$ cat config.mk
export PLATFORM = asap7
export DESIGN_NAME = enc_scan_ctrl
export DESIGN_NICKNAME = d
export VERILOG_FILES = /design/src/rtl/enc_scan_ctrl.sv
export SDC_FILE = /design/constraint.sdc
export NUM_CORES = 1
export LEC_CHECK = 0
export BUFFER_PORTS_ARGS = -buffer_cell BUFx2_ASAP7_75t_R
export CAP_MARGIN = 40
export CORE_MARGIN = 2
export CORE_UTILIZATION = 35
export CORNER = BC
export CTS_BUF_LIST = BUFx2_ASAP7_75t_R
export DETAILED_ROUTE_END_ITERATION = 10
export PLACE_DENSITY_LB_ADDON = 0.15
export SKIP_CTS_REPAIR_TIMING = 1
export SLEW_MARGIN = 5
export SYNTH_ARGS = -nofsm -noshare
export SYNTH_HDL_FRONTEND = slang
export SYNTH_SLANG_ARGS = --single-unit
$ cat constraint.sdc
# times in ps, capacitances in fF
create_clock -name clk -period 420 [get_ports clk]
set_clock_uncertainty 10 [all_clocks]
set_input_delay 21 -clock clk [delete_from_list [all_inputs] [get_ports clk]]
set_output_delay 21 -clock clk [all_outputs]
set_load 10 [all_outputs]
$ cat src/rtl/enc_scan_ctrl.sv
// rtl/enc_scan_ctrl.sv - round-robin debounce/quadrature scan engine for NUM_CH rotary encoders
module enc_scan_ctrl #(
   parameter int NUM_CH      = 3,
   parameter int WIDTH       = 8,
   parameter int SLOT_CYCLES = 16,
   parameter int STEP        = 1,
   parameter int RESET_LEVEL = 0
) (
   input  logic                    clk,
   input  logic                    rst_n,
   input  logic                    ena,
   input  logic [NUM_CH-1:0]       enc_a,
   input  logic [NUM_CH-1:0]       enc_b,
   output logic [NUM_CH*WIDTH-1:0] level,
   output logic [NUM_CH-1:0]       level_upd,
   output logic [NUM_CH-1:0]       enc_err,
   output logic [1:0]              scan_ch
);

   localparam int             PW     = $clog2(SLOT_CYCLES);
   localparam logic [WIDTH:0] MAX_L  = {1'b0, {WIDTH{1'b1}}};
   localparam logic [WIDTH:0] STEP_W = (WIDTH+1)'(STEP);

   logic [NUM_CH-1:0] r_a_s1, r_a_s2, r_b_s1, r_b_s2;
   logic [PW-1:0]     r_presc;
   logic [1:0]        r_scan_ch;
   logic [1:0]        r_prev [NUM_CH];
   logic [1:0]        r_hist [NUM_CH];
   logic [NUM_CH-1:0] r_init;
   logic [WIDTH-1:0]  r_level [NUM_CH];
   logic [NUM_CH-1:0] r_upd, r_err;

   logic              w_tick;
   logic [1:0]        w_s, w_prev, w_hist;
   logic              w_init;
   logic [WIDTH-1:0]  w_lvl, w_new_lvl;
   logic [WIDTH:0]    w_sum;
   logic              w_do_init, w_do_hist, w_stable_new;
   logic              w_cw, w_ccw, w_illegal, w_inc, w_dec;

   // Next state in the clockwise order 00 -> 10 -> 11 -> 01 -> 00.
   function automatic logic [1:0] f_cw(input logic [1:0] x);
      case (x)
         2'b00:   return 2'b10;
         2'b10:   return 2'b11;
         2'b11:   return 2'b01;
         default: return 2'b00;
      endcase
   endfunction

   assign w_tick = ena && (r_presc == PW'(SLOT_CYCLES-1));

   always_comb begin
      w_s    = 2'b00;
      w_prev = 2'b00;
      w_hist = 2'b00;
      w_init = 1'b0;
      w_lvl  = '0;
      for (int c = 0; c < NUM_CH; c++) begin
         if (r_scan_ch == 2'(c)) begin
            w_s    = {r_a_s2[c], r_b_s2[c]};
            w_prev = r_prev[c];
            w_hist = r_hist[c];
            w_init = r_init[c];
            w_lvl  = r_level[c];
         end
      end
   end

   always_comb begin
      w_do_init    = !w_init;
      w_do_hist    = w_init && (w_s != w_hist);
      w_stable_new = w_init && (w_s == w_hist) && (w_s != w_prev);
      w_cw         = (f_cw(w_prev) == w_s);
      w_ccw        = (f_cw(w_s) == w_prev);
      w_illegal    = w_stable_new && !w_cw && !w_ccw;
      w_inc        = w_stable_new && w_cw  && (w_s == 2'b00);
      w_dec        = w_stable_new && w_ccw && (w_s == 2'b00);
      w_sum        = {1'b0, w_lvl} + STEP_W;
      w_new_lvl    = w_lvl;
      if (w_inc) begin
         w_new_lvl = (w_sum > MAX_L) ? {WIDTH{1'b1}} : w_sum[WIDTH-1:0];
      end else if (w_dec) begin
         w_new_lvl = ({1'b0, w_lvl} < STEP_W) ? '0 : (w_lvl - STEP_W[WIDTH-1:0]);
      end
   end

   always_ff @(posedge clk or negedge rst_n) begin
      if (!rst_n) begin
         r_a_s1    <= '0;
         r_a_s2    <= '0;
         r_b_s1    <= '0;
         r_b_s2    <= '0;
         r_presc   <= '0;
         r_scan_ch <= 2'b00;
         r_init    <= '0;
         r_upd     <= '0;
         r_err     <= '0;
         for (int c = 0; c < NUM_CH; c++) begin
            r_prev[c]  <= 2'b00;
            r_hist[c]  <= 2'b00;
            r_level[c] <= WIDTH'(RESET_LEVEL);
         end
      end else begin
         // Synchronisers keep running while disabled so resume sees fresh inputs.
         r_a_s1 <= enc_a;
         r_a_s2 <= r_a_s1;
         r_b_s1 <= enc_b;
         r_b_s2 <= r_b_s1;
         r_upd  <= '0;
         r_err  <= '0;
         if (w_tick) begin
            r_presc   <= '0;
            r_scan_ch <= (r_scan_ch == 2'(NUM_CH-1)) ? 2'b00 : r_scan_ch + 2'b01;
            for (int c = 0; c < NUM_CH; c++) begin
               if (r_scan_ch == 2'(c)) begin
                  if (w_do_init) begin
                     r_prev[c] <= w_s;
                     r_hist[c] <= w_s;
                     r_init[c] <= 1'b1;
                  end
                  if (w_do_hist) begin
                     r_hist[c] <= w_s;
                  end
                  if (w_stable_new) begin
                     r_prev[c] <= w_s;
                  end
                  r_err[c] <= w_illegal;
                  if (w_new_lvl != w_lvl) begin
                     r_level[c] <= w_new_lvl;
                     r_upd[c]   <= 1'b1;
                  end
               end
            end
         end else if (ena) begin
            r_presc <= r_presc + 1'b1;
         end
      end
   end

   for (genvar g = 0; g < NUM_CH; g++) begin : g_level
      assign level[g*WIDTH +: WIDTH] = r_level[g];
   end

   assign level_upd = r_upd;
   assign enc_err   = r_err;
   assign scan_ch   = r_scan_ch;

endmodule
==> impl_metrics.tcl, run 1 <==
set metrics [dict create \
    outcome "finished clean" \
    drc 0 \
    vias 3982 \
    synthCells 386 \
    cap_violations 0 \
    power_density_nw_per_um2 16300 \
    power_w 0.00110 \
    dieHeight_um 16.7 \
    rsz0062_at_grt "no" \
    syn-mean-instance-area_um2 0.147 \
    start_kind "flop" \
    num_io_pins 41 \
    wire_per_inst_um 1.97 \
    grt-ovfl-total 0 \
    drtPass1Iterations 4 \
    final-hold-violation-count 0 \
    grtUsageTotal_pct 5.23 \
    antenna_cells 0 \
    critical_path_required_ps 444 \
    ctsRootBufferMaster "BUFx2" \
    die-area_um2 280 \
    yosysWarnings 1 \
    htree_levels 3 \
    cts.sinks 63 \
    num_rows 46 \
    grt_pass1_wl_um 1860 \
    ir_drop_mv 3.22 \
    routed_via_density 6.47 \
    path_class "flop to flop" \
    ys_seq_area_share_pct 42.0 \
    fmax_mhz 2610 \
    area_growth_pct 18.4 \
    dr_wl_m3_um 578 \
    cts_tree "done" \
    worst_ep_arrival_time_ps 407 \
    slew_headroom_pct 68.2 \
    period_needed_ps 383 \
    start_util_pct 36.1 \
    grt_max_degree 35 \
    die_w_um 16.7 \
    async_flop_share_pct 100 \
    hold_path_class "primary input to asynchronous set/reset pin" \
    min_period_over_period_pct 91.2 \
    setup_viol 0 \
    layout_commonest_cell "BUFx2" \
    instances_no_fill 615 \
    setup_tns_ps 0 \
    synth-seq-cells 63 \
    place_hpwl_um 915 \
    drt_iter0_drc 75 \
    routed_wl_um 1210 \
    clockBufferDepth 2 \
    worst_pin_slew_ps 102 \
    grt_pass1_vias 3501 \
    insertion_delay_ps 47 \
    io_buffer_count 40 \
    most-common-layout-cells "80 x BUFx2, 63 x DFFASRHQNx1, 63 x TIEHIx1" \
    wl_m2_um 523 \
    power_leakage_nw 35.8 \
    synth.distinct_cells 41 \
    gp_congestion 0.544 \
    synth_ff_type "DFFASRHQNx1" \
    core_um2 158 \
    drtAntennaViolNets 0 \
    cp_max_fo 23 \
    clkTransAtPathRegs_ps 25 \
    place_inst 568 \
    fin_nets 527 \
    syn_area_um2 56.8 \
    route.m4.wl_um 81 \
    cts_buffers 9 \
    endpoint_kind "flop" \
    slew_violations 0 \
    drive_gt1_share_pct 38.0 \
]
-- report_power, final --
group	internal, W	leakage [nW]	switching (W)
clock network	0.0000352	0.685	0.0000853
registers	0.000244	7.33	0.0000318
logic	0.000281	27.8	0.000419
total	0.000561	35.8	0.000536
-- routing by layer --
metal | GRT usage (%) | vias up
M1 | - | 1521
M2 | 12.3 | 2272
M3 | 9.84 | 152
M4 | 1.65 | 35
M5 | 1.70 | 2
M6 | 0 | 0
M7 | 0 | -
-- worst paths after layout --
| check | start | slack [ps] | cells after the start | to |
|---|---|---|---|---|
| setup / recovery | scan_ch[0] | 37 | 10 | level[13] |
| hold / removal | rst_n | 3 | 5 | r_a_s1[1] |
| setup reg to reg | scan_ch[0] | 37 | 10 | level[13] |
| hold reg to reg | r_a_s1[1] | 21 | 1 | r_a_s2[1] |
| max in group asynchronous | rst_n | 345 | 5 | level[0] |
| min in group clk | enc_a[2] | 7 | 5 | r_a_s1[2] |
-- state kept, by name (all words and copies together) (netlist names), 4 cells and up --
signal,count
level,24
r_hist,6
r_presc,4
r_prev,6
-- synth_stat cells, types with 4 or more instances --
master,n,share of area [%]
AO21x1,9,1.4
OAI22x1,4,1.0
OA211x2,16,3.3
AOI21x1,9,1.8
OR4x1,4,0.72
AO221x1,4,1.0
NAND2x1,36,5.5
XNOR2x2,8,2.3
AO211x2,8,3.3
NOR2x1,14,2.2
AOI211x1,8,2.5
AND3x1,16,2.5
BUFx3,5,0.77
AND2x2,20,3.1
OAI21x1,8,1.6
OR2x2,7,1.1
NAND3x2,4,2.1
OA21x2,31,5.6
INVx1,49,3.8
OR3x1,23,3.5
BUFx4f,4,0.82
DFFASRHQNx1,63,42
AND4x1,7,1.3
-- layout make-up --
class,count,area [um^2]
tie cells,63,2.76
multi-input cells,252,28.5
fillers,822,90.3
well taps,92,2.68
flip-flops and latches,63,23.9
repair buffers,75,5.76
clock inverters,7,0.467
clock buffers,9,0.656
inverters,54,2.58
-- through the flow --
step                      utilization, %  instance area (um^2)  hold WS (ps)  setup slack (ps)
after global routing                42.7                  67.3         -2.33              23.4
after detailed placement            40.6                  63.9          12.1              44.7
after CTS                           41.3                  65.0         -43.6              39.8
after global placement              40.4                  63.6          12.1              49.5
final                               42.7                  67.3          3.49              37.2
after floorplan                        -                  59.6         -5.90              92.6
-- worst max-delay path, stage by stage (launching register included) --
cell         delay (ps)
DFFASRHQNx1          46
BUFx3                23
INVx2                32
OR3x1                35
AO22x2               33
OR5x1                48
OA211x2              43
NAND3x2              34
INVx6                12
OA211x2              31
AOI21x1               9
-- cell families after synthesis --
group | share of synthesized area (%)
AOI/OAI and AO/OA | 23.6
xor gates and xnor gates | 2.82
and+or+nand+nor | 23.7
DFF | 42.0
other | 0.0769
buffers and inverters | 7.75
No activity file was read; power rests on OpenSTA's default activity.
==> run 2: changes to the inputs <==
Settings changed: BUFFER_PORTS_ARGS -buffer_cell BUFx2_ASAP7_75t_R to default, DONT_BUFFER_PORTS from default to 1.
==> run 2 against run 1 <==
Against the previous run: non-clock buffer count shrank 36; die area is the same; setup slack lost 3.7 ps; worst hold slack lost 2.4 ps; clock power shrank 4%; combinational power shrank 2%; critical path depth is the same; sequential share of layout area grew 1.6 points; critical endpoint unchanged.
==> impl_metrics.tcl, run 2 (synthesized netlist as in run 1, its figures left out) <==
set metrics [dict create \
    outcome "finished clean" \
    grt-ovfl-total 0 \
    slew_violations 0 \
    start_util_pct 36.1 \
    r2r_cells 10 \
    gp_congestion 0.576 \
    critical_path_required_ps 443 \
    clkTransAtPathRegs_ps 23 \
    setup_tns_ps 0 \
    cp_max_fo 20 \
    cts_tree "done" \
    core_um2 158 \
    worst_ep_arrival_time_ps 409 \
    wire_per_inst_um 2.11 \
    utilization_pct 40.8 \
    final-hold-violation-count 0 \
    grt_pass1_vias 3267 \
    endpoint_kind "flop" \
    worst_pin_slew_ps 214 \
    cts.sinks 63 \
    drtPass1Iterations 4 \
    cts_buffers 9 \
    ctsRootBufferMaster "BUFx2" \
    clockBufferDepth 2 \
    power_density_nw_per_um2 16800 \
    slew_headroom_pct 33.1 \
    fmax_mhz 2590 \
    num_rows 46 \
    period_needed_ps 387 \
    area_growth_pct 13.2 \
    crit_end "level[13]" \
    min_period_over_period_pct 92.0 \
    setup_viol 0 \
    grtUsageTotal_pct 5.23 \
    cap_violations 0 \
    drc 0 \
    fin_nets 491 \
    drive_gt1_share_pct 33.3 \
    die_w_um 16.7 \
    num_io_pins 41 \
    io_buffer_count 0 \
    start_kind "flop" \
    nFillCells 787 \
    hold_path_class "primary input to asynchronous set/reset pin" \
    drt_iter0_drc 63 \
    ir_drop_mv 3.31 \
    grt_pass1_wl_um 1830 \
    largest_reg_flops 24 \
    path_class "flop to flop" \
    power_w 0.00108 \
    grt_max_degree 64 \
    die-area_um2 280 \
    worstReg2RegStart "scan_ch[0]" \
    place_hpwl_um 910 \
    htree_levels 3 \
    power_leakage_nw 32.7 \
    critPathLaunch "scan_ch[0]" \
    rsz0062_at_grt "no" \
    drtAntennaViolNets 0 \
    dieHeight_um 16.7 \
    vias 3869 \
    reg2reg_slack_ps 33 \
    routed_wl_um 1220 \
    insertion_delay_ps 47 \
    r2r_end "level[13]" \
    most-common-layout-cells "63 x DFFASRHQNx1, 63 x TIEHIx1, 49 x INVx1" \
    antenna_cells 0 \
    routed_via_density 6.69 \
]
-- run 2: cell count changes in the layout (fill, tap and decap cells not counted) --
cell and delta:
INVx2 -2, BUFx16f -1, INVx4 -2, BUFx3 +1
BUFx2 -35, INVx3 +2
-- run 2: how the worst min path moves through the flow --
| stage | endpoint | cells past startpoint |
|---|---|---|
| 2_1_floorplan | enc_err[0] | 0 |
| 3_3_place_gp | r_b_s1[0] | 0 |
| 3_5_place_dp | r_a_s1[2] | 0 |
| 4_1_cts | scan_ch[1] | 0 |
| 5_1_grt | r_b_s1[0] | 5 |
| 6_report | level[4] | 1 |
-- run 2: through the flow --
step | hold WS [ps] | instances | area, um^2 | worst slack [ps]
4_1_cts | -58.7 | 543 | 61.8 | 39.0
2_1_floorplan | -5.90 | 448 | 59.6 | 92.6
6_report | 1.14 | 578 | 64.4 | 33.4
3_5_place_dp | 1.10 | 528 | 60.8 | 44.7
3_3_place_gp | 1.10 | 528 | 60.8 | 49.6
5_1_grt | 3.58 | 578 | 64.4 | 24.0
-- run 2: where the power goes --
group          internal [W]  switching [W]
logic              0.000270       0.000414
clock network     0.0000362      0.0000803
registers          0.000245      0.0000342
total              0.000551       0.000528
-- run 2: final cells by class --
| type | instances | area (um^2) | share of cell area (%) |
|---|---|---|---|
| tie cells | 63 | 2.76 | 4.28 |
| repair buffers | 39 | 2.90 | 4.51 |
| well taps | 92 | 2.68 | 4.17 |
| clock buffers | 10 | 0.729 | 1.13 |
| inverters | 54 | 2.58 | 4.01 |
| multi-input cells | 252 | 28.5 | 44.3 |
| clock inverters | 5 | 0.321 | 0.498 |
| flip-flops and latches | 63 | 23.9 | 37.1 |
-- run 2: per-layer routing --
| metal | vias to the layer above | GRT usage, % | wire length [um] |
|---|---|---|---|
| M1 | 1448 | - | - |
| M2 | 2196 | 12.5 | 517 |
| M3 | 182 | 9.10 | 548 |
| M4 | 43 | 2.57 | 122 |
| M5 | 0 | 1.56 | 32 |
| M6 | 0 | 0 | 0 |
| M7 | - | 0 | 0 |
-- run 2: worst max-delay path, cell delays in order (launching register included) --
cell         delay [ps]
DFFASRHQNx1          59
BUFx3                33
AND2x2               27
AO211x2              20
AO22x2               32
OR5x1                47
OA211x2              43
NAND3x2              34
INVx6                12
OA211x2              31
AOI21x1               9
